Note: the PDK is modified. The flow below ran on IHP SG13G2 with a modified .lib file, in which the cells' delays, pin capacitances and power were randomly rescaled. The results are therefore not those of the original IHP SG13G2. The other PDK files (.lef, .gds, wire RC) are unchanged.

## src/rtl/w_rom_fetch_ctrl.sv

```systemverilog
// Weight-ROM read sequencer: one-time burn-in handshake, then a contiguous read run under consumer flow control.
// Optional burn-in timeout (sticky err) is enabled by defining WROM_FETCH_TIMEOUT_EN.
module w_rom_fetch_ctrl #(
    parameter int DATA_DEPTH   = 512,
    parameter int READ_LATENCY = 1,
    parameter int BURN_TIMEOUT = 4096,
    localparam int ADDR_WIDTH  = $clog2(DATA_DEPTH)
) (
    input  logic                  clk,
    input  logic                  rst_b,
    input  logic                  start,
    input  logic [ADDR_WIDTH-1:0] base_addr,
    input  logic [ADDR_WIDTH:0]   num_words,
    input  logic                  ready,
    input  logic                  burned,
    output logic                  burn_in_en,
    output logic [ADDR_WIDTH-1:0] addr_out,
    output logic                  r_en,
    output logic                  valid_out,
    output logic                  last_out,
    output logic                  busy,
    output logic                  done,
    output logic                  err
);

    typedef enum logic [2:0] {S_IDLE, S_BURN, S_FETCH, S_DRAIN, S_DONE} state_t;

    localparam logic [ADDR_WIDTH:0]     REM_ONE   = (ADDR_WIDTH+1)'(1);
    localparam logic [ADDR_WIDTH-1:0]   ADDR_LAST = ADDR_WIDTH'(DATA_DEPTH - 1);
    // Stages still in flight after this cycle; the output stage itself is excluded.
    localparam logic [READ_LATENCY-1:0] PEND_MASK = READ_LATENCY'((1 << (READ_LATENCY - 1)) - 1);

    state_t                  state_q, state_d;
    logic [ADDR_WIDTH-1:0]   addr_q, addr_d;
    logic [ADDR_WIDTH:0]     rem_q, rem_d;
    logic                    seen_q, seen_d;
    logic                    burn_en_q;
    logic [READ_LATENCY-1:0] vld_sr_q, vld_sr_d;
    logic [READ_LATENCY-1:0] last_sr_q, last_sr_d;
    logic                    last_issue;
    logic                    timeout;

`ifdef WROM_FETCH_TIMEOUT_EN
    localparam int CNT_W = $clog2(BURN_TIMEOUT + 1);

    logic [CNT_W-1:0] cnt_q;
    logic             err_q;

    assign timeout = (state_q == S_BURN) && !burned && (cnt_q == CNT_W'(BURN_TIMEOUT - 1));
    assign err     = err_q;

    always_ff @(posedge clk or negedge rst_b) begin
        if (!rst_b) begin
            cnt_q <= '0;
            err_q <= 1'b0;
        end else begin
            cnt_q <= (state_q == S_BURN) ? cnt_q + 1'b1 : '0;
            if (timeout) err_q <= 1'b1;
        end
    end
`else
    assign timeout = 1'b0;
    assign err     = 1'b0;
`endif

    assign r_en       = (state_q == S_FETCH) && ready;
    assign last_issue = r_en && (rem_q == REM_ONE);
    assign vld_sr_d   = (vld_sr_q << 1) | READ_LATENCY'(r_en);
    assign last_sr_d  = (last_sr_q << 1) | READ_LATENCY'(last_issue);

    always_comb begin
        state_d = state_q;
        addr_d  = addr_q;
        rem_d   = rem_q;
        seen_d  = seen_q | burned;
        case (state_q)
            S_IDLE: begin
                if (start) begin
                    addr_d = base_addr;
                    rem_d  = num_words;
                    if (!(burned || seen_q))  state_d = S_BURN;
                    else if (num_words == '0) state_d = S_DONE;
                    else                      state_d = S_FETCH;
                end
            end
            S_BURN: begin
                if (burned)       state_d = (rem_q == '0) ? S_DONE : S_FETCH;
                else if (timeout) state_d = S_DONE;
            end
            S_FETCH: begin
                if (ready) begin
                    // Depth need not be a power of two, so wrap by explicit compare.
                    addr_d = (addr_q == ADDR_LAST) ? '0 : addr_q + 1'b1;
                    rem_d  = rem_q - 1'b1;
                    if (rem_q == REM_ONE) state_d = S_DRAIN;
                end
            end
            S_DRAIN: begin
                if ((vld_sr_q & PEND_MASK) == '0) state_d = S_DONE;
            end
            S_DONE:  state_d = S_IDLE;
            default: state_d = S_IDLE;
        endcase
    end

    always_ff @(posedge clk or negedge rst_b) begin
        if (!rst_b) begin
            state_q   <= S_IDLE;
            addr_q    <= '0;
            rem_q     <= '0;
            seen_q    <= 1'b0;
            burn_en_q <= 1'b0;
            vld_sr_q  <= '0;
            last_sr_q <= '0;
        end else begin
            state_q   <= state_d;
            addr_q    <= addr_d;
            rem_q     <= rem_d;
            seen_q    <= seen_d;
            burn_en_q <= (state_d == S_BURN);
            vld_sr_q  <= vld_sr_d;
            last_sr_q <= last_sr_d;
        end
    end

    assign burn_in_en = burn_en_q;
    assign addr_out   = addr_q;
    assign valid_out  = vld_sr_q[READ_LATENCY-1];
    assign last_out   = last_sr_q[READ_LATENCY-1];
    assign busy       = (state_q != S_IDLE);
    assign done       = (state_q == S_DONE);

endmodule
```

## config.mk

```make
export PLATFORM = ihp-sg13g2
export DESIGN_NAME = w_rom_fetch_ctrl
export DESIGN_NICKNAME = d
export VERILOG_FILES = /design/src/rtl/w_rom_fetch_ctrl.sv
export SDC_FILE = /design/constraint.sdc
export NUM_CORES = 1
export LEC_CHECK = 0
export BUFFER_PORTS_ARGS = -buffer_cell sg13g2_buf_1
export CORE_MARGIN = 17
export CORE_UTILIZATION = 45
export DETAILED_ROUTE_END_ITERATION = 6
export LIB_FILES = /design/modified/sg13g2_stdcell_typ_1p20V_25C.lib
export PLACE_DENSITY = 0.69
export SETUP_SLACK_MARGIN = 0.2
export SKIP_LAST_GASP = 1
export SLEW_MARGIN = 30
export SYNTH_ARGS = -nofsm -noshare
export SYNTH_HDL_FRONTEND = slang
export SYNTH_SLANG_ARGS = --single-unit
```

## constraint.sdc

```tcl
create_clock -name clk -period 1.2 [get_ports clk]
set_input_delay 0.12 -clock clk [delete_from_list [all_inputs] [get_ports clk]]
set_output_delay 0.12 -clock clk [all_outputs]
set_load 0.005 [all_outputs]
```

## ihp-sg13g2_excerpts/config.mk

```make
# Excerpt of ihp-sg13g2/config.mk
# The design's config.mk overrides what is set with ?=.
export DONT_USE_CELLS += \
sg13g2_lgcp_1 \
sg13g2_sighold \
sg13g2_slgcp_1 \
sg13g2_dfrbp_2
export MIN_ROUTING_LAYER    ?= Metal2
export MAX_ROUTING_LAYER    ?= Metal5
```

## ihp-sg13g2_excerpts/tech.lef

```lef
# Excerpt of ihp-sg13g2/lef/sg13g2_tech.lef
LAYER Metal2
  TYPE ROUTING ;
  DIRECTION VERTICAL ;
  PITCH 0.48 ;
  WIDTH 0.20 ;
END Metal2
LAYER Metal3
  TYPE ROUTING ;
  DIRECTION HORIZONTAL ;
  PITCH 0.42 ;
  WIDTH 0.20 ;
END Metal3
LAYER Metal4
  TYPE ROUTING ;
  DIRECTION VERTICAL ;
  PITCH 0.48 ;
  WIDTH 0.20 ;
END Metal4
LAYER Metal5
  TYPE ROUTING ;
  DIRECTION HORIZONTAL ;
  PITCH 0.42 ;
  WIDTH 0.20 ;
END Metal5
# Excerpt of ihp-sg13g2/lef/sg13g2_stdcell.lef
SITE CoreSite
  CLASS CORE ;
  SIZE 0.48 BY 3.78 ;
END CoreSite
```

## ihp-sg13g2_excerpts/setRC.tcl

```tcl
# Excerpt of ihp-sg13g2/setRC.tcl
# kohm/um and pF/um, for estimates until the routed wires are extracted.
set_layer_rc -layer Metal2 -resistance 2.53519E-03 -capacitance 1.69121E-04
set_layer_rc -layer Metal3 -resistance 1.54329E-03 -capacitance 1.82832E-04
set_layer_rc -layer Metal4 -resistance 6.31424E-04 -capacitance 1.66454E-04
set_layer_rc -layer Metal5 -resistance 6.84051E-04 -capacitance 8.57431E-05
set_wire_rc -signal -resistance 2.07259E-03 -capacitance 1.73072E-04
set_wire_rc -clock -resistance 2.48603E-03 -capacitance 1.44812E-04
```

## ihp-sg13g2_excerpts/modified/cells.lib

```liberty
/* modified .lib (not the original values) */
/* An excerpt, not the whole library; the values are the modified ones that the flow read. Cells:
   for some kinds of gate, the type with the most total area after synthesis of the first run. Some
   cells of the worst setup path after layout of the first run are included. Some of that path's
   arcs have their delay table, with only the index points near the path's slews and loads. Where
   several tables fit an arc's edges, the slowest sets its delay; tables that set no delay on this
   path are left out. The other tables are samples, cut to their first index points. Other cells,
   attributes and tables are omitted. */
/* /design/modified/sg13g2_stdcell_typ_1p20V_25C.lib (modified) */
library (sg13g2_stdcell_typ_1p20V_25C) {
  delay_model : table_lookup;
  capacitive_load_unit (1,pf);
  leakage_power_unit : "1pW";
  time_unit : "1ns";
  voltage_unit : "1V";
  input_threshold_pct_fall : 50;
  input_threshold_pct_rise : 50;
  nom_voltage : 1.2;
  output_threshold_pct_fall : 50;
  output_threshold_pct_rise : 50;
  slew_lower_threshold_pct_fall : 20;
  slew_lower_threshold_pct_rise : 20;
  slew_upper_threshold_pct_fall : 80;
  slew_upper_threshold_pct_rise : 80;
  power_lut_template (POWER_7x7ds1) {
    variable_1 : input_transition_time;
    variable_2 : total_output_net_capacitance;
  }
  lu_table_template (TIMING_DELAY_7x7ds1) {
    variable_1 : input_net_transition;
    variable_2 : total_output_net_capacitance;
  }
  power_lut_template (passive_POWER_7x1ds1) {
    variable_1 : input_transition_time;
  }
  cell (sg13g2_a22oi_1) {
    area : 10.8486;
    cell_leakage_power : 59.712;
    pin (Y) {
      direction : "output";
      function : "!((A1*A2)+(B1*B2))";
      max_capacitance : 0.3;
      timing () {
        related_pin : "A2";
        timing_sense : negative_unate;
        timing_type : combinational;
        when : "(A1 * B1)";
        cell_fall (TIMING_DELAY_7x7ds1) {
          index_1 ("0.0186, 0.0966");
          index_2 ("0.001, 0.0234, 0.039");
          values ( \
            "0.0474147, 0.140485, 0.203405", \
            "0.0769997, 0.17707, 0.240384" \
          );
        }
      }
    }
    pin (A1) {
      direction : "input";
      capacitance : 0.00307257;
      rise_capacitance : 0.00304976;
      fall_capacitance : 0.00309538;
    }
    pin (A2) {
      direction : "input";
      capacitance : 0.00306473;
      rise_capacitance : 0.00311559;
      fall_capacitance : 0.00301389;
    }
    pin (B1) {
      direction : "input";
      capacitance : 0.00300749;
      rise_capacitance : 0.0031433;
      fall_capacitance : 0.00287169;
    }
    pin (B2) {
      direction : "input";
      capacitance : 0.00298524;
      rise_capacitance : 0.003048;
      fall_capacitance : 0.00292248;
    }
  }
  cell (sg13g2_and4_1) {
    area : 14.5152;
    cell_leakage_power : 110.894;
    pin (X) {
      direction : "output";
      function : "(A*B*C*D)";
      max_capacitance : 0.3;
      timing () {
        related_pin : "A";
        timing_sense : positive_unate;
        timing_type : combinational;
        cell_rise (TIMING_DELAY_7x7ds1) {
          index_1 ("0.0186, 0.0966");
          index_2 ("0.001, 0.0234, 0.039");
          values ( \
            "0.0705455, 0.121923, 0.150175", \
            "0.0891932, 0.140996, 0.169198" \
          );
        }
      }
    }
    pin (A) {
      direction : "input";
      capacitance : 0.00229868;
      rise_capacitance : 0.00228571;
      fall_capacitance : 0.00231165;
    }
    pin (B) {
      direction : "input";
      capacitance : 0.00242092;
      rise_capacitance : 0.00245435;
      fall_capacitance : 0.00238747;
    }
    pin (C) {
      direction : "input";
      capacitance : 0.00241645;
      rise_capacitance : 0.00245892;
      fall_capacitance : 0.00237399;
    }
    pin (D) {
      direction : "input";
      capacitance : 0.00242418;
      rise_capacitance : 0.0024758;
      fall_capacitance : 0.00237254;
    }
  }
  cell (sg13g2_buf_1) {
    area : 7.2576;
    pin (X) {
      direction : "output";
      function : "A";
      max_capacitance : 0.3;
      timing () {
        related_pin : "A";
        timing_sense : positive_unate;
        timing_type : combinational;
        cell_rise (TIMING_DELAY_7x7ds1) {
          index_1 ("0.174, 0.3294, 0.6408");
          index_2 ("0.001, 0.0234");
          values ( \
            "0.0851062, 0.140039", \
            "0.108985, 0.166217", \
            "0.141086, 0.204187" \
          );
        }
      }
    }
    pin (A) {
      direction : "input";
      capacitance : 0.00312348;
      rise_capacitance : 0.00316397;
      fall_capacitance : 0.00308299;
    }
  }
  cell (sg13g2_buf_2) {
    area : 9.072;
    cell_leakage_power : 67.1716;
    pin (X) {
      direction : "output";
      function : "A";
      max_capacitance : 0.6;
    }
    pin (A) {
      direction : "input";
      capacitance : 0.00361458;
      rise_capacitance : 0.00367494;
      fall_capacitance : 0.00355422;
    }
  }
  cell (sg13g2_dfrbpq_1) {
    area : 48.9888;
    cell_leakage_power : 265.468;
    pin (Q) {
      direction : "output";
      function : "IQ";
      max_capacitance : 0.3;
      timing () {
        related_pin : "CLK";
        timing_sense : non_unate;
        timing_type : rising_edge;
        cell_fall (TIMING_DELAY_7x7ds1) {
          index_1 ("0.0186, 0.0966, 0.174");
          index_2 ("0.0234, 0.039");
          values ( \
            "0.198662, 0.231544", \
            "0.23451, 0.267523", \
            "0.258502, 0.291478" \
          );
        }
      }
    }
    pin (CLK) {
      direction : "input";
      capacitance : 0.00268659;
      rise_capacitance : 0.00288027;
      fall_capacitance : 0.00246063;
      internal_power () {
        rise_power (passive_POWER_7x1ds1) {
          index_1 ("0.0186, 0.0966, 0.174");
          values ( \
            "0.00983165, 0.00948784, 0.00951134" \
          );
        }
      }
    }
    pin (D) {
      direction : "input";
      capacitance : 0.00137703;
      rise_capacitance : 0.00136724;
      fall_capacitance : 0.00138683;
    }
    pin (RESET_B) {
      direction : "input";
      capacitance : 0.00493406;
      rise_capacitance : 0.00494369;
      fall_capacitance : 0.00492603;
    }
    ff (IQ,IQN) {
      clear : "RESET_B'";
      clocked_on : "CLK";
      next_state : "D";
    }
  }
  cell (sg13g2_inv_1) {
    area : 5.4432;
    cell_leakage_power : 43.4722;
    pin (Y) {
      direction : "output";
      function : "!(A)";
      max_capacitance : 0.3;
      timing () {
        related_pin : "A";
        timing_sense : negative_unate;
        timing_type : combinational;
        cell_rise (TIMING_DELAY_7x7ds1) {
          index_1 ("0.0186, 0.0966, 0.174");
          index_2 ("0.001, 0.0234");
          values ( \
            "0.0162461, 0.0670686", \
            "0.0314684, 0.100629", \
            "0.0390728, 0.127214" \
          );
        }
      }
    }
    pin (A) {
      direction : "input";
      capacitance : 0.00395708;
      rise_capacitance : 0.0040285;
      fall_capacitance : 0.00388568;
    }
  }
  cell (sg13g2_mux2_1) {
    area : 18.144;
    cell_leakage_power : 160.12;
    pin (X) {
      direction : "output";
      function : "(!S*A0)+(S*A1)";
      max_capacitance : 0.3;
      timing () {
        related_pin : "A0";
        timing_sense : positive_unate;
        timing_type : combinational;
        cell_rise (TIMING_DELAY_7x7ds1) {
          index_1 ("0.0186, 0.0966");
          index_2 ("0.001, 0.0234, 0.039");
          values ( \
            "0.0715415, 0.135491, 0.175688", \
            "0.103701, 0.167952, 0.208236" \
          );
        }
      }
    }
    pin (A0) {
      direction : "input";
      capacitance : 0.00342008;
      rise_capacitance : 0.0034723;
      fall_capacitance : 0.00336784;
    }
    pin (A1) {
      direction : "input";
      capacitance : 0.00354807;
      rise_capacitance : 0.00360009;
      fall_capacitance : 0.00349605;
    }
    pin (S) {
      direction : "input";
      capacitance : 0.00621188;
      rise_capacitance : 0.00626881;
      fall_capacitance : 0.00615496;
    }
  }
  cell (sg13g2_nand3_1) {
    area : 9.072;
    cell_leakage_power : 54.9264;
    pin (Y) {
      direction : "output";
      function : "!(A*B*C)";
      max_capacitance : 0.3;
      internal_power () {
        related_pin : "C";
        rise_power (POWER_7x7ds1) {
          index_1 ("0.0186, 0.0966");
          index_2 ("0.001, 0.0234, 0.039");
          values ( \
            "0.0024215, 0.00243378, 0.00239299", \
            "0.00220291, 0.00232392, 0.00231795" \
          );
        }
      }
    }
    pin (A) {
      direction : "input";
      capacitance : 0.00434845;
      rise_capacitance : 0.00440277;
      fall_capacitance : 0.00429414;
    }
    pin (B) {
      direction : "input";
      capacitance : 0.00454433;
      rise_capacitance : 0.00470351;
      fall_capacitance : 0.00438515;
    }
    pin (C) {
      direction : "input";
      capacitance : 0.00449855;
      rise_capacitance : 0.00468138;
      fall_capacitance : 0.00431572;
    }
  }
  cell (sg13g2_nand4_1) {
    area : 10.8864;
    pin (Y) {
      direction : "output";
      function : "!(A*B*C*D)";
      max_capacitance : 0.3;
      timing () {
        related_pin : "D";
        timing_sense : negative_unate;
        timing_type : combinational;
        cell_fall (TIMING_DELAY_7x7ds1) {
          index_1 ("0.0186, 0.0966");
          index_2 ("0.001, 0.0234");
          values ( \
            "0.0962293, 0.302632", \
            "0.126201, 0.336383" \
          );
        }
      }
    }
    pin (A) {
      direction : "input";
      capacitance : 0.00433526;
      rise_capacitance : 0.00438273;
      fall_capacitance : 0.00428777;
    }
    pin (B) {
      direction : "input";
      capacitance : 0.00454561;
      rise_capacitance : 0.00469154;
      fall_capacitance : 0.00439967;
    }
    pin (C) {
      direction : "input";
      capacitance : 0.0045739;
      rise_capacitance : 0.00473901;
      fall_capacitance : 0.00440878;
    }
    pin (D) {
      direction : "input";
      capacitance : 0.004529;
      rise_capacitance : 0.00471312;
      fall_capacitance : 0.0043449;
    }
  }
  cell (sg13g2_nor4_1) {
    area : 10.8864;
    cell_leakage_power : 62.8499;
    pin (Y) {
      direction : "output";
      function : "!(A+B+C+D)";
      max_capacitance : 0.3;
    }
    pin (A) {
      direction : "input";
      capacitance : 0.00397238;
      rise_capacitance : 0.00392669;
      fall_capacitance : 0.00401805;
    }
    pin (B) {
      direction : "input";
      capacitance : 0.00399399;
      rise_capacitance : 0.00398185;
      fall_capacitance : 0.00400612;
    }
    pin (C) {
      direction : "input";
      capacitance : 0.0039532;
      rise_capacitance : 0.00397161;
      fall_capacitance : 0.00393478;
    }
    pin (D) {
      direction : "input";
      capacitance : 0.00376734;
      rise_capacitance : 0.00388953;
      fall_capacitance : 0.00364517;
    }
  }
  cell (sg13g2_nor4_2) {
    area : 21.7728;
    pin (Y) {
      direction : "output";
      function : "!(A+B+C+D)";
      max_capacitance : 0.6;
      timing () {
        related_pin : "C";
        timing_sense : negative_unate;
        timing_type : combinational;
        cell_rise (TIMING_DELAY_7x7ds1) {
          index_1 ("0.0186, 0.0966, 0.174");
          index_2 ("0.001, 0.0468");
          values ( \
            "0.0869151, 0.348181", \
            "0.109407, 0.372998", \
            "0.124526, 0.396071" \
          );
        }
      }
    }
    pin (A) {
      direction : "input";
      capacitance : 0.00765931;
      rise_capacitance : 0.00757083;
      fall_capacitance : 0.00774778;
    }
    pin (B) {
      direction : "input";
      capacitance : 0.00760382;
      rise_capacitance : 0.00758075;
      fall_capacitance : 0.00762689;
    }
    pin (C) {
      direction : "input";
      capacitance : 0.00754384;
      rise_capacitance : 0.0075812;
      fall_capacitance : 0.00750648;
    }
    pin (D) {
      direction : "input";
      capacitance : 0.00736018;
      rise_capacitance : 0.00760584;
      fall_capacitance : 0.00711452;
    }
  }
  cell (sg13g2_o21ai_1) {
    area : 9.072;
    cell_leakage_power : 84.8488;
    pin (Y) {
      direction : "output";
      function : "!((A1+A2)*B1)";
      max_capacitance : 0.3;
      timing () {
        related_pin : "B1";
        timing_sense : negative_unate;
        timing_type : combinational;
        when : "(!A1 * A2)";
        cell_rise (TIMING_DELAY_7x7ds1) {
          index_1 ("0.0186, 0.0966, 0.174, 0.3294");
          index_2 ("0.001, 0.0234, 0.039");
          values ( \
            "0.0288324, 0.114249, 0.171766", \
            "0.0549912, 0.161982, 0.220749", \
            "0.0687635, 0.201795, 0.265376", \
            "0.0882828, 0.265734, 0.343125" \
          );
        }
      }
      internal_power () {
        related_pin : "B1";
        rise_power (POWER_7x7ds1) {
          index_1 ("0.0186, 0.0966, 0.174");
          index_2 ("0.001, 0.0234");
          values ( \
            "0.00189875, 0.00247455", \
            "0.0017268, 0.00220992", \
            "0.00189305, 0.00204774" \
          );
        }
      }
    }
    pin (A1) {
      direction : "input";
      capacitance : 0.00350641;
      rise_capacitance : 0.00360275;
      fall_capacitance : 0.00341008;
    }
    pin (A2) {
      direction : "input";
      capacitance : 0.00347422;
      rise_capacitance : 0.00366864;
      fall_capacitance : 0.00327981;
    }
    pin (B1) {
      direction : "input";
      capacitance : 0.00333802;
      rise_capacitance : 0.0034316;
      fall_capacitance : 0.00324443;
    }
  }
  cell (sg13g2_or2_1) {
    area : 9.072;
    cell_leakage_power : 85.0223;
    pin (X) {
      direction : "output";
      function : "(A+B)";
      max_capacitance : 0.3;
      timing () {
        related_pin : "A";
        timing_sense : positive_unate;
        timing_type : combinational;
        cell_rise (TIMING_DELAY_7x7ds1) {
          index_1 ("0.0186, 0.0966, 0.174");
          index_2 ("0.001, 0.0234, 0.039");
          values ( \
            "0.0343837, 0.074628, 0.101122", \
            "0.0570535, 0.0976171, 0.124144", \
            "0.0716732, 0.112767, 0.139268" \
          );
        }
      }
    }
    pin (A) {
      direction : "input";
      capacitance : 0.00348094;
      rise_capacitance : 0.00346761;
      fall_capacitance : 0.00349425;
    }
    pin (B) {
      direction : "input";
      capacitance : 0.00323894;
      rise_capacitance : 0.00331203;
      fall_capacitance : 0.00316583;
    }
  }
  cell (sg13g2_tielo) {
    area : 7.2576;
    cell_leakage_power : 21.9822;
    pin (L_LO) {
      direction : "output";
      function : "0";
    }
  }
}
```

(results with the modified .lib)
== The excerpt's cells in the synthesized netlist of the first run ==
{| class="wikitable"
|+ Instances and area
! library cell !! count !! total area (um^2)
|-
| dfrbpq_1 || 26 || 1273.7
|-
| o21ai_1 || 23 || 208.7
|-
| nand3_1 || 20 || 181.4
|-
| a22oi_1 || 13 || 141.0
|-
| nand4_1 || 11 || 119.8
|-
| inv_1 || 17 || 92.5
|-
| nor4_1 || 6 || 65.3
|-
| buf_2 || 7 || 63.5
|-
| and4_1 || 4 || 58.1
|-
| buf_1 || 5 || 36.3
|-
| mux2_1 || 2 || 36.3
|-
| or2_1 || 4 || 36.3
|-
| nor4_2 || 1 || 21.8
|-
| tielo || 1 || 7.3
|-
| other types (15) || 53 || 535.2
|-
| total || 193 || 2877.1
|}

== Worst setup path after layout of the first run, arc by arc ==
With extracted wires. A load is pins plus wire; the timer also models wire resistance, so a delay can differ from the table's value at that load.

* Path kind: register to register
* Clock arrival at the launching flip-flop: 0.1679 ns

{| class="wikitable"
|+ Arcs
! library cell !! pins !! transitions !! input wire delay (ns) !! input slew (ns) !! fanout !! load (pF) !! cell delay (ns)
|-
| dfrbpq_1 || CLK -> Q || rise -> fall || 0.0000 || 0.0447 || 5 || 0.0343 || 0.2333
|-
| nor4_2 || C -> Y || fall -> rise || 0.0004 || 0.1048 || 3 || 0.0175 || 0.2062
|-
| buf_1 || A -> X || rise -> rise || 0.0001 || 0.1947 || 2 || 0.0142 || 0.1209
|-
| nand4_1 || D -> Y || rise -> fall || 0.0001 || 0.0569 || 1 || 0.0076 || 0.1723
|-
| o21ai_1 || B1 -> Y || fall -> rise || 0.0001 || 0.1455 || 1 || 0.0044 || 0.0823
|-
| a22oi_1 || A2 -> Y || rise -> fall || 0.0000 || 0.0930 || 1 || 0.0034 || 0.0866
|}

* Arrival time: 1.0702 ns
* Required time: 1.2556 ns
* Setup slack: 0.1853 ns

(results with the modified .lib)
==> results.md, run 1 <==
Outcome:
- The flow ran to the end, and the final reports show no timing, DRC or antenna violations.

Global route:
- The via count of the first global-routing pass is between 1500 and 2000.
- The first global-routing pass estimated roughly 10 mm of wire.
- Entering global routing, the biggest net connects 9 pins.
- The initial antenna violation count came to 0.
- The total routing resource utilization after global routing is under 10%.
- The global route total overflow is 0.

Timing:
- The post-route fraction of the period consumed by the critical path is about 85%.
- The tightest slew margin relative to the limit is between 80% and 90%.
- For the final database, setup skew stands at about 0.0073 ns.
- The number of slew-limit violations in the final report is 0.
- The peak clock frequency supported by timing is a little under 1000 MHz.
- The clock period could shrink to slightly above 1 ns.
- Setup violations remaining at the end of the flow were counted as 0.
- For the final routed database, the setup TNS stands at 0 ns.
- The worst hold margin is approximately 0.11 ns.
- The max-fanout violation count was 0.
- The hold violation total from the final report is 0.
- The transition time at the pin with the least slew margin is around 0.29 ns.
- Setup repair after global routing could not meet its margin everywhere.
- The post-route worst setup slack is between 0.15 and 0.2 ns.

Clock network:
- The hold buffer count at CTS is 0.
- Buffers inserted during clock tree synthesis total 5.
- The CTS tree is built.
- The insertion delay of the later-clocked pin in the worst-skew pair is 0.17 ns.
- No sink is reached through more buffers than the 2 on the longest clock path.
- The clock transition at the registers of the reported paths is approximately 0.040 ns.
- The maximum level of the CTS H-tree is 2.
- The count of clock tree sinks is 26.
- The clock tree root driver cell is sg13g2_buf_4.

Logic synthesis:
- The proportion of synthesized chip area in sequential cells is about 44%.
- The number of different library cells used by synthesis comes to 29.
- The number of nets in the synthesized netlist is 217.
- Counting flops and latches in the post-synthesis netlist gives 26.
- In the synthesized netlist the dominant register cell turns out to be sg13g2_dfrbpq_1.
- The synthesized area is around 2900 µm².
- The yosys synthesis warning count is 1.
- After technology mapping, the gate count stands at around 190.
- The average instance in the mapped netlist occupies about 15 µm².

Critical path:
- The launch point of the worst reg-to-reg path is rem_q[2]$_DFFE_PN0P_.
- The critical path goes through nor4_2, buf_1, nand4_1, o21ai_1, a22oi_1.
- At the worst endpoint, the required time is 1.26 ns.
- The kind of cell with the highest combined delay along the critical path is simple AND/OR/NAND/NOR gates.
- The register-to-register setup slack is 0.19 ns.
- The largest stage delay on the critical path is 0.23 ns.
- The launching element type of the critical path is a register.
- The worst setup path is captured at a register.
- The type of the setup path with the least slack is register to register.
- At the worst endpoint, the arrival time is about 1.1 ns.
- The endpoint of the most critical setup path is rem_q[4]$_DFFE_PN0P_.
- The count of buffering cells on the critical path with inverters included is 1.
- The largest individual stage delay along the critical path comes from the cell sg13g2_dfrbpq_1.
- The worst register-to-register path ends at rem_q[4]$_DFFE_PN0P_.
- The startpoint of the worst setup timing path is rem_q[2]$_DFFE_PN0P_.
- The number of cells on the critical path is 5.
- The number of cells on the worst reg-to-reg path is 5.
- Along the worst path, the maximum fanout reaches 5.

Drt:
- For this run, the detailed router's first-pass iteration total came to 4.
- The number of nets still failing antenna checks after routing is 0.
- In the routed design, unresolved DRC markers number 0.
- After detailed routing, the average wire length per cell comes to between 20 and 25 µm.
- The via count of the routed design is roughly 1700.
- The final layout contains routed wiring with a total length of 6.45 mm.
- For this block, the initial DRC count from the detailed router was between 80 and 90.
- After detailed routing, the number of vias per cell comes to 6.54.

Finish:
- The non-filler instance count after layout is approximately 260.
- The fraction of final layout cells sized beyond drive strength 1 is 14.9%.
- 0 antenna diodes ended up in the layout.
- In the final design database the tool counted about 290 nets.
- The end-of-flow core utilization is between 50% and 60%.
- The area added between synthesis and finish is 22.5%.

Placement:
- Counting tap cells, the placed design contains a total of roughly 240 instances.
- Before CTS, the worst setup slack after placement is 0.0775 ns.
- The final HPWL from detailed placement is around 4.8 mm.
- The congestion estimate from routability-driven global placement came to about 0.47.
- Input and output buffers added on the ports amount to 38.

Floorplan:
- The floorplan die width is approximately 110 µm.
- The number of I/O pins is 40.
- The area inside the core boundary is ~6000 µm².
- The die outline area is 13000 µm².
- The initialized floorplan defines 20 standard-cell rows.
- The number of well taps is 0.
- The starting density of the core is between 40% and 50%.
- From bottom edge to top edge, the die measures around 110 µm.

Power and ir drop:
- Summed over all cells, the static leakage comes to between 0.07 and 0.08 µW.
- The areal power density over the cells is between 800 and 900 nW/µm².
- The worst vdd rail ir drop is around 7.6 mV.

Hold path:
- In this run the worst hold path is classified as input port to register.

Job:
- Across the run, the number of max-cap violations was 0.
-- cell usage after synthesis, types with 3 or more instances --
cell             instances  area (µm²)
sg13g2_nand3_1          20         181
sg13g2_and3_1            3        38.1
sg13g2_nor2_1            4        29.0
sg13g2_nor4_1            6        65.3
sg13g2_and4_1            4        58.1
sg13g2_a22oi_1          13         141
sg13g2_a21o_1           10         127
sg13g2_and2_1            5        45.4
sg13g2_buf_2             7        63.5
sg13g2_nand2_1           8        58.1
sg13g2_dfrbpq_1         26        1270
sg13g2_or2_1             4        36.3
sg13g2_inv_1            17        92.5
sg13g2_nand4_1          11         120
sg13g2_o21ai_1          23         209
sg13g2_buf_1             5        36.3
sg13g2_nor3_1            4        36.3
sg13g2_a21oi_1           6        54.4
-- routing by layer --
metal / GRT usage (%) / wire length (µm)
Metal2: 17.1 / 3190
Metal3: 10.8 / 2800
Metal4: 0.296 / 455
Metal5: 0 / 0
-- layout make-up --
type                            instances  area [µm²]
Fill cell                             343        2500
Multi-Input combinational cell        134        1400
Sequential cell                        26        1280
Timing Repair Buffer                   75         653
Inverter                               18        99.8
Clock buffer                            7        87.1
Tie cell                                1        7.26
-- placed cells by master, fill, tap and decap left out, types with 3 or more instances in the layout --
| cell type | n |
|---|---|
| sg13g2_and3_1 | 3 |
| sg13g2_a22oi_1 | 13 |
| sg13g2_nand2_1 | 7 |
| sg13g2_buf_8 | 3 |
| sg13g2_nand3_1 | 20 |
| sg13g2_buf_2 | 9 |
| sg13g2_dfrbpq_1 | 21 |
| sg13g2_dfrbpq_2 | 5 |
| sg13g2_buf_1 | 59 |
| sg13g2_nor2_1 | 4 |
| sg13g2_buf_4 | 11 |
| sg13g2_nor4_1 | 5 |
| sg13g2_and2_1 | 4 |
| sg13g2_nand2_2 | 3 |
| sg13g2_o21ai_1 | 23 |
| sg13g2_and4_1 | 4 |
| sg13g2_or2_1 | 4 |
| sg13g2_a21oi_1 | 6 |
| sg13g2_inv_1 | 17 |
| sg13g2_nor3_1 | 3 |
| sg13g2_nand4_1 | 11 |
| sg13g2_a21o_1 | 10 |
-- stage by stage --
step / area [µm²] / power [µW]
2_1_floorplan: 2880 / 2210
3_3_place_gp: 3220 / 2510
3_5_place_dp: 3220 / 2520
4_1_cts: 3360 / 2970
5_1_grt: 3530 / 3190
6_report: 3530 / 3020
-- sequential cells by signal (all words and copies together), names as in the netlist --
register / flops
last_out: 1
addr_out: 9
state_q: 3
seen_q: 1
burn_in_en: 1
valid_out: 1
rem_q: 10
-- cells by family (layout without fill, tap and decap cells) --
group | count (synthesis) | count (layout) | share of synthesized area, %
and+or+nand+nor | 80 | 80 | 27.8
other | 1 | 1 | 0.252
DFF | 26 | 26 | 44.3
muxes | 2 | 2 | 1.26
AOI/OAI and AO/OA | 52 | 52 | 18.5
buffers and inverters | 32 | 100 | 7.95
-- how the worst min path moves through the flow --
stage,depth (start not counted),slack (ns),from,endpoint
2_1_floorplan,1,0.19,burned,burn_in_en$_DFF_PN0_
3_3_place_gp,1,0.26,seen_q$_DFF_PN0_,seen_q$_DFF_PN0_
3_5_place_dp,1,0.26,seen_q$_DFF_PN0_,seen_q$_DFF_PN0_
4_1_cts,2,0.11,ready,last_out$_DFF_PN0_
5_1_grt,2,0.11,ready,last_out$_DFF_PN0_
6_report,2,0.11,ready,last_out$_DFF_PN0_
-- power breakdown --
part	internal [µW]	switching, µW	total (µW)
Combinational	472	467	940
Clock	215	207	422
Sequential	1390	269	1660
Total	2070	943	3020
-- what timing repair did --
| action | CTS | global route |
|---|---|---|
| setup buffers | 4 | 7 |
| setup endpoints to repair | 20 | 23 |
| pin swaps | 4 | 14 |
| gates resized for setup | 10 | 23 |
Note: power is estimated with default switching activity, not from simulation.
==> inputs of run 2 (changes only) <==
--- a/config.mk
+++ b/config.mk
@@ -10,7 +10,7 @@
 export CORE_UTILIZATION = 45
 export DETAILED_ROUTE_END_ITERATION = 6
 export LIB_FILES = /design/modified/sg13g2_stdcell_typ_1p20V_25C.lib
-export PLACE_DENSITY = 0.69
+export PLACE_DENSITY = 0.71
 export SETUP_SLACK_MARGIN = 0.2
 export SKIP_LAST_GASP = 1
 export SLEW_MARGIN = 30
==> constraint.sdc (replaced) <==
create_clock -name clk -period 0.9 [get_ports clk]
set_input_delay 0.09 -clock clk [delete_from_list [all_inputs] [get_ports clk]]
set_output_delay 0.09 -clock clk [all_outputs]
set_load 0.005 [all_outputs]
(results with the modified .lib)
==> run 2 against run 1 <==
The run now ends with negative setup slack unresolved. Sequential power rose by 26%. Largest cell class unchanged. Largest power group unchanged. Core utilization increased by 6.3 points. Die area stayed put.
==> results.md, run 2 (synthesis results as in run 1) <==
Clock network:
- The CTS tree is built.
- The hold buffer count at CTS is 0 (unchanged).
- The clock transition at the registers of the reported paths is 0.04 ns (about the same).
- The count of clock tree sinks is 26 (unchanged).
- The insertion delay of the later-clocked pin in the worst-skew pair is 0.17 ns (about the same).
- In this run the clock root is driven by a sg13g2_buf_4.
- The maximum level of the CTS H-tree is 2 (unchanged).
- The maximum buffer depth of the clock tree is 2 (unchanged).
- The number of buffers created by CTS is 5 (unchanged).

Critical path:
- The highest fanout seen on the critical path came to 6 (+1).
- The arrival time at the worst endpoint is 0.98 ns (-0.09 ns).
- The data required time at the worst endpoint came to 0.95 ns (-0.31 ns).
- Traced cell by cell, the critical path runs through nor2_2, buf_2, nand2_2, buf_8, buf_1, o21ai_1, a22oi_1.
- The largest stage delay on the critical path is 0.19 ns (-0.04 ns).
- The register-to-register setup slack came to -0.03 ns (-0.21 ns).
- The worst setup path is captured at a register.
- The slowest stage of the critical path is the sg13g2_dfrbpq_2 cell.
- The kind of cell adding the most delay to the critical path is buffers and inverters.
- The critical path in this run is classified as register to register.
- STA classifies the critical path startpoint as a register.
- The count of buffering cells on the critical path with inverters included is 3 (+2).

Finish:
- More flip-flops sit in one register than any other, and that register is rem_q.
- In the layout the commonest cells are 81 x sg13g2_buf_1, 23 x sg13g2_o21ai_1, 20 x sg13g2_nand3_1.
- The number of fillers in the final layout is 318 (-7.3%).
- The fraction of final layout cells sized beyond drive strength 1 came to 20.9% (+6.0 points).
- The post-layout net count came to 319 (+12%).
- The library cell used most frequently in the layout, excluding fill and tap cells, is sg13g2_buf_1.
- The area added between synthesis and finish is 35.7%.
- The end-of-flow core utilization came to 64.8% (+6.3 points).
- The number of flip-flops in the largest register is 10 (unchanged).
- The number of diodes added for antenna fixing is 0 (unchanged).

Timing:
- The post-layout minimum cycle time is 0.927 ns (-0.0881 ns).
- The tightest slew margin relative to the limit is 92.4% (+4.2 points).
- The setup skew after layout was 0.00718 ns (-0.000168 ns).
- The number of endpoints failing setup at the final stage is 8 (+8).
- The peak clock frequency supported by timing is 1080 MHz (+9.5%).
- The max-fanout violation count is 0 (unchanged).
- The post-route worst setup slack was -0.0266 ns (-0.212 ns).
- The hold violation total from the final report was 0 (unchanged).
- The transition time at the pin with the least slew margin is 0.190 ns (-0.104 ns).
- The number of slew-limit violations in the final report is 0 (unchanged).
- The worst hold margin is 0.0863 ns (-0.0283 ns).
- Setup repair after global routing could not meet its margin everywhere.
- The aggregate negative setup slack was -0.0951 ns (-0.0951 ns).
- The post-route fraction of the period consumed by the critical path is 103% (+18 points).

Drt:
- The routed length on Metal2 is 3.43 mm (+7.6%).
- The uppermost layer routed is Metal5.
- The via count of the routed design came to 1800 (+5.4%).
- The wire length after detailed routing is 6.60 mm (+2.4%).
- The DRC violation total after the first TritonRoute iteration is 113 (+38%).
- The final routed wire length divided by cell count is 22.3 µm (-9.7%).
- The Metal4 wire length is 255 µm (-44%).
- The number of nets still failing antenna checks after routing came to 0 (unchanged).
- The sum of Metal3 wire segment lengths after detailed routing was 2.90 mm (+3.3%).
- The post-detailed-route via-to-cell ratio is 6.08 (-7.0%).
- The first-pass iteration count of the detailed router is 4 (unchanged).
- The post-detailed-route DRC marker count was 0 (unchanged).

Power and ir drop:
- The leakage component of the power is 0.0648 µW (-8.5%).
- The total design power is 4420 µW (+47%).
- The worst vdd rail ir drop was 8.95 mV (+19%).
- The areal power density over the cells is 1130 nW/µm² (+32%).

Global route:
- The initial antenna violation count is 0 (unchanged).
- The global-route wire length before repair is 10.4 mm (+3.7%).
- The total routing resource utilization after global routing is 7.15% (+0.29 points).
- The via count of the first global-routing pass is 1796 (+8.7%).
- The global route total overflow came to 0 (unchanged).
- The largest net degree at the start of global routing was 9 (unchanged).

Floorplan:
- The die outline area was 13000 µm² (unchanged).
- The floorplan die width came to 114 µm (unchanged).
- The area inside the core boundary is 6020 µm² (unchanged).
- The number of well taps was 0 (unchanged).
- The number of I/O pins was 40 (unchanged).
- The starting density of the core came to 47.8% (unchanged).
- The vertical die dimension is 114 µm (unchanged).
- The count of standard-cell rows is 20 (unchanged).

Outcome:
- The flow ran to the end, but the final reports show violations.
- The checks that failed: negative setup slack.

Job:
- The max capacitance violation total is 0 (unchanged).

Placement:
- The final HPWL from detailed placement is 4.95 mm (+3.4%).
- The weighted congestion reported at the end of routability-driven placement is 0.485 (+2.3%).
- The number of buffers added on ports is 38 (unchanged).

Hold path:
- The min-delay analysis places its worst path in the category input port to register.
-- run 2: cell types whose count changed in the layout (fill, tap and decap cells not counted), sizes merged --
cell	previous run	this run
buf	82	117
-- run 2: area by class of cell --
type / instances / area, µm² / share of cell area (%)
Clock buffer: 8 / 94.3 / 2.42
Inverter: 18 / 103 / 2.65
Timing Repair Buffer: 109 / 976 / 25.0
Multi-Input combinational cell: 134 / 1430 / 36.7
Sequential cell: 26 / 1290 / 33.0
Tie cell: 1 / 7.26 / 0.186
-- run 2: metal layers --
| metal | global-route usage (%) | vias up |
|---|---|---|
| Metal2 | 17.4 | 821 |
| Metal5 | 0 | - |
| Metal3 | 11.7 | 49 |
| Metal1 | - | 926 |
| Metal4 | 0.259 | 4 |
-- run 2: final timing paths --
path                                      start                    to  cells past startpoint
min                                       ready    last_out$_DFF_PN0_                      2
min in group asynchronous                 rst_b  state_q[1]$_DFF_PN0_                      1
min reg2reg                    seen_q$_DFF_PN0_      seen_q$_DFF_PN0_                      1
max in group asynchronous                 rst_b  rem_q[2]$_DFFE_PN0P_                      2
max reg2reg                state_q[0]$_DFF_PN0_  rem_q[5]$_DFFE_PN0P_                      7
max                        state_q[0]$_DFF_PN0_  rem_q[5]$_DFFE_PN0P_                      7
-- run 2: stage by stage --
step                      setup slack (ns)  cells  cell area [µm²]
after floorplan                    -0.0219    193             3010
after global placement             -0.0444    265             3510
after global routing                -0.102    296             3900
final                              -0.0266    296             3900
after CTS                         -0.00438    292             3810
after detailed placement           -0.0229    265             3510
-- run 2: timing repair --
item	in CTS	in global routing
resized for setup	14	15
setup buffers	19	4
pin swaps	19	14
endpoints found under the setup margin	28	27
-- run 2: power breakdown --
group,internal (µW),switching (µW)
Sequential,1860,229
Combinational,903,863
Clock,302,265
==> inputs of run 3 (changes only) <==
==> constraint.sdc (replaced) <==
create_clock -name clk -period 0.9 [get_ports clk]
set_input_delay 0.045 -clock clk [delete_from_list [all_inputs] [get_ports clk]]
set_output_delay 0.045 -clock clk [all_outputs]
set_load 0.005 [all_outputs]
(results with the modified .lib)
==> run 3 against run 2 <==
The flow still finishes with violations (negative setup slack). Combinational power about the same. Critical path depth down 1. Setup slack better by 0.016 ns. Register-to-register slack better by 0.02 ns. Global-route usage down 0.097 points. Via count down 4.1%. Sequential power about the same. First-iteration DRC count up 8.8%. Count of clock-buffer cells in the layout unchanged. Power up 0.95%. Critical endpoint is now rem_q[0]$_DFFE_PN0P_. Largest power group unchanged.
==> results.md, run 3 (synthesis results as in run 1) <==
Outcome:
- The run finished, with violations left.
- The checks that failed: negative setup slack.

Timing:
- The max-fanout violation count came to 0 (unchanged).
- The worst hold margin came to 0.0411 ns (-0.0452 ns).
- The post-route worst setup slack is -0.0101 ns (+0.0164 ns).
- Setup repair after global routing could not meet its margin everywhere.
- The tightest slew margin relative to the limit is 90.7% (-1.7 points).
- The post-route fraction of the period consumed by the critical path is 101% (-1.8 points).
- The peak clock frequency supported by timing is 1100 MHz (+1.8%).
- The hold violation total from the final report came to 0 (unchanged).
- The transition time at the pin with the least slew margin is 0.233 ns (+0.0430 ns).
- The number of endpoints failing setup at the final stage came to 3 (-5).
- The post-layout minimum cycle time is 0.910 ns (-0.0164 ns).
- The number of slew-limit violations in the final report is 0 (unchanged).
- The setup skew after layout was 0.00552 ns (-0.00166 ns).

Power and ir drop:
- The share of power burned in combinational logic is 40.3% (+0.4 points).
- The worst vdd rail ir drop is 24.2 mV (+170%).
- The internal portion of total power is 3100 µW (+1.0%).
- The net switching component of the power was 1370 µW (+0.76%).
- The proportion of total power due to net switching is 30.6% (-0.059 points).
- The proportion of power drawn by the clock network is 12.6% (-0.2 points).
- The leakage component of the power is 0.0632 µW (-2.4%).
- The areal power density over the cells is 1120 nW/µm² (-0.85%).
- The part of the power in registers is 47.1% (-0.2 points).

Finish:
- The number of diodes added for antenna fixing is 0 (unchanged).
- The number of flip-flops in the largest register is 10 (unchanged).
- The end-of-flow core utilization is 66.0% (+1.2 points).
- The fraction of final layout cells sized beyond drive strength 1 is 23.6% (+2.6 points).
- The post-layout net count was 320 (+0.31%).
- More flip-flops sit in one register than any other, and that register is rem_q.
- The area added between synthesis and finish is 38.1%.
- Leaving out fill and tap cells, the most frequent cells in the layout are 80 x sg13g2_buf_1, 23 x sg13g2_o21ai_1, 20 x sg13g2_nand3_1.
- The commonest non-fill, non-tap cell in the layout is sg13g2_buf_1.
- The post-route standard cell area excluding fillers is 3980 µm² (+1.8%).

Floorplan:
- The floorplan die width is 114 µm (unchanged).
- The die outline area is 13000 µm² (unchanged).
- The number of well taps came to 0 (unchanged).
- The starting density of the core is 47.8% (unchanged).
- The area inside the core boundary was 6020 µm² (unchanged).
- The number of I/O pins came to 40 (unchanged).
- The vertical die dimension came to 114 µm (unchanged).
- The count of standard-cell rows is 20 (unchanged).

Clock network:
- The number of buffers created by CTS is 5 (unchanged).
- The count of clock tree sinks is 26 (unchanged).
- The clock tree root driver cell is sg13g2_buf_4.
- The clock transition at the registers of the reported paths is 0.04 ns (about the same).
- The maximum buffer depth of the clock tree is 2 (unchanged).
- The hold buffer count at CTS was 0 (unchanged).
- The maximum level of the CTS H-tree is 2 (unchanged).
- TritonCTS built the clock tree.
- The insertion delay of the later-clocked pin in the worst-skew pair is 0.17 ns (about the same).

Critical path:
- The worst register-to-register path ends at rem_q[0]$_DFFE_PN0P_.
- The kind of cell adding the most delay to the critical path is simple AND/OR/NAND/NOR gates.
- The cell with the largest stage delay on the worst path is sg13g2_dfrbpq_2.
- The worst register-to-register path begins at state_q[2]$_DFF_PN0_.
- The endpoint class of the critical path is a register.
- The largest stage delay on the critical path is 0.19 ns (about the same).
- The register-to-register setup slack is -0.01 ns (+0.02 ns).
- The launching element type of the critical path is a register.
- The count of buffering cells on the critical path with inverters included is 2 (-1).
- The most critical setup path has its startpoint at state_q[2]$_DFF_PN0_.
- In this run the worst setup path terminates at rem_q[0]$_DFFE_PN0P_.
- The arrival time at the worst endpoint was 0.94 ns (-0.04 ns).
- The data required time at the worst endpoint is 0.93 ns (-0.02 ns).
- The highest fanout seen on the critical path is 8 (+2).
- The signal on the critical path passes through nor2_2, buf_2, nand2_2, buf_4, nand3_1, nand3_1.
- The number of cells on the critical path is 6 (-1).
- The number of cells on the worst reg-to-reg path was 6 (-1).
- The cell repeated most along the worst path is sg13g2_nand3_1.
- The type of the setup path with the least slack is register to register.

Drt:
- The first-pass iteration count of the detailed router is 4 (unchanged).
- The DRC violation total after the first TritonRoute iteration came to 123 (+8.8%).
- The final routed wire length divided by cell count is 22.9 µm (+2.6%).
- The post-detailed-route DRC marker count is 0 (unchanged).
- The number of nets still failing antenna checks after routing was 0 (unchanged).
- The via count of the routed design is 1727 (-4.1%).
- The post-detailed-route via-to-cell ratio is 5.81 (-4.4%).
- The wire length after detailed routing came to 6.80 mm (+2.9%).

Global route:
- The initial antenna violation count is 0 (unchanged).
- The global route total overflow was 0 (unchanged).
- The via count of the first global-routing pass is 1705 (-5.1%).
- The total routing resource utilization after global routing was 7.06% (-0.097 points).
- The largest net degree at the start of global routing is 9 (unchanged).
- The global-route wire length before repair is 10.2 mm (-1.5%).

Placement:
- The weighted congestion reported at the end of routability-driven placement is 0.484 (-0.21%).
- The instance area at placement is 3500 µm² (-0.21%).
- The final HPWL from detailed placement is 5.07 mm (+2.4%).
- The number of buffers added on ports is 38 (unchanged).
- The setup slack after placement is -0.0506 ns (-0.0277 ns).

Job:
- The max capacitance violation total came to 0 (unchanged).

Hold path:
- The tightest min-delay check is of the input port to register type.
[run 3: worst register-to-register path, delay by kind of cell (launching register included)]
family	cells	stage delay [ns]
flip-flops	1	0.19
buffers and inverters	2	0.21
AND/OR/NAND/NOR	4	0.38
[run 3: worst min-delay path by stage]
stage / slack (ns) / cells past startpoint / to / from
floorplan: 0.11 / 1 / burn_in_en$_DFF_PN0_ / burned
global placement: 0.21 / 2 / last_out$_DFF_PN0_ / ready
detailed placement: 0.21 / 2 / last_out$_DFF_PN0_ / ready
CTS: 0.04 / 2 / last_out$_DFF_PN0_ / ready
global route: 0.04 / 2 / last_out$_DFF_PN0_ / ready
finish: 0.04 / 2 / last_out$_DFF_PN0_ / ready
[run 3: through the flow]
stage               std cells  power (µW)  TNS [ns]
finish                    297        4460   -0.0136
CTS                       289        4380         0
global route              297        4700    -0.960
global placement          264        3620   -0.0828
detailed placement        264        3660    -0.126
floorplan                 193        3100   -0.0219
[run 3: what timing repair did]
item / CTS / global route
pin swaps: 16 / 24
gates resized for setup: 25 / 17
cloned: 0 / 0
setup endpoints to repair: 28 / 27
setup buffers: 17 / 8
[run 3: layout make-up]
class                   count  area, µm²
multi-input cells         134       1440
repair buffers            110       1030
flip-flops and latches     26       1290
clock buffers               8       94.3
fillers                   325       2050
inverters                  18        105
tie cells                   1       7.26
[run 3: power groups by stage]
stage | logic, µW | registers, µW | clock network, µW
after floorplan | 949 | 2150 | 0
final | 1800 | 2100 | 563
after CTS | 1720 | 2090 | 574
after detailed placement | 1570 | 2090 | 0
after global placement | 1550 | 2080 | 0
after global routing | 1950 | 2130 | 611
[run 3: routing by layer]
metal / wire, µm / vias up / GRT usage, %
Metal5: 0 / - / 0
Metal4: 185 / 0 / 0
Metal3: 2840 / 49 / 10.9
Metal2: 3770 / 748 / 18.3
Metal1: - / 930 / -
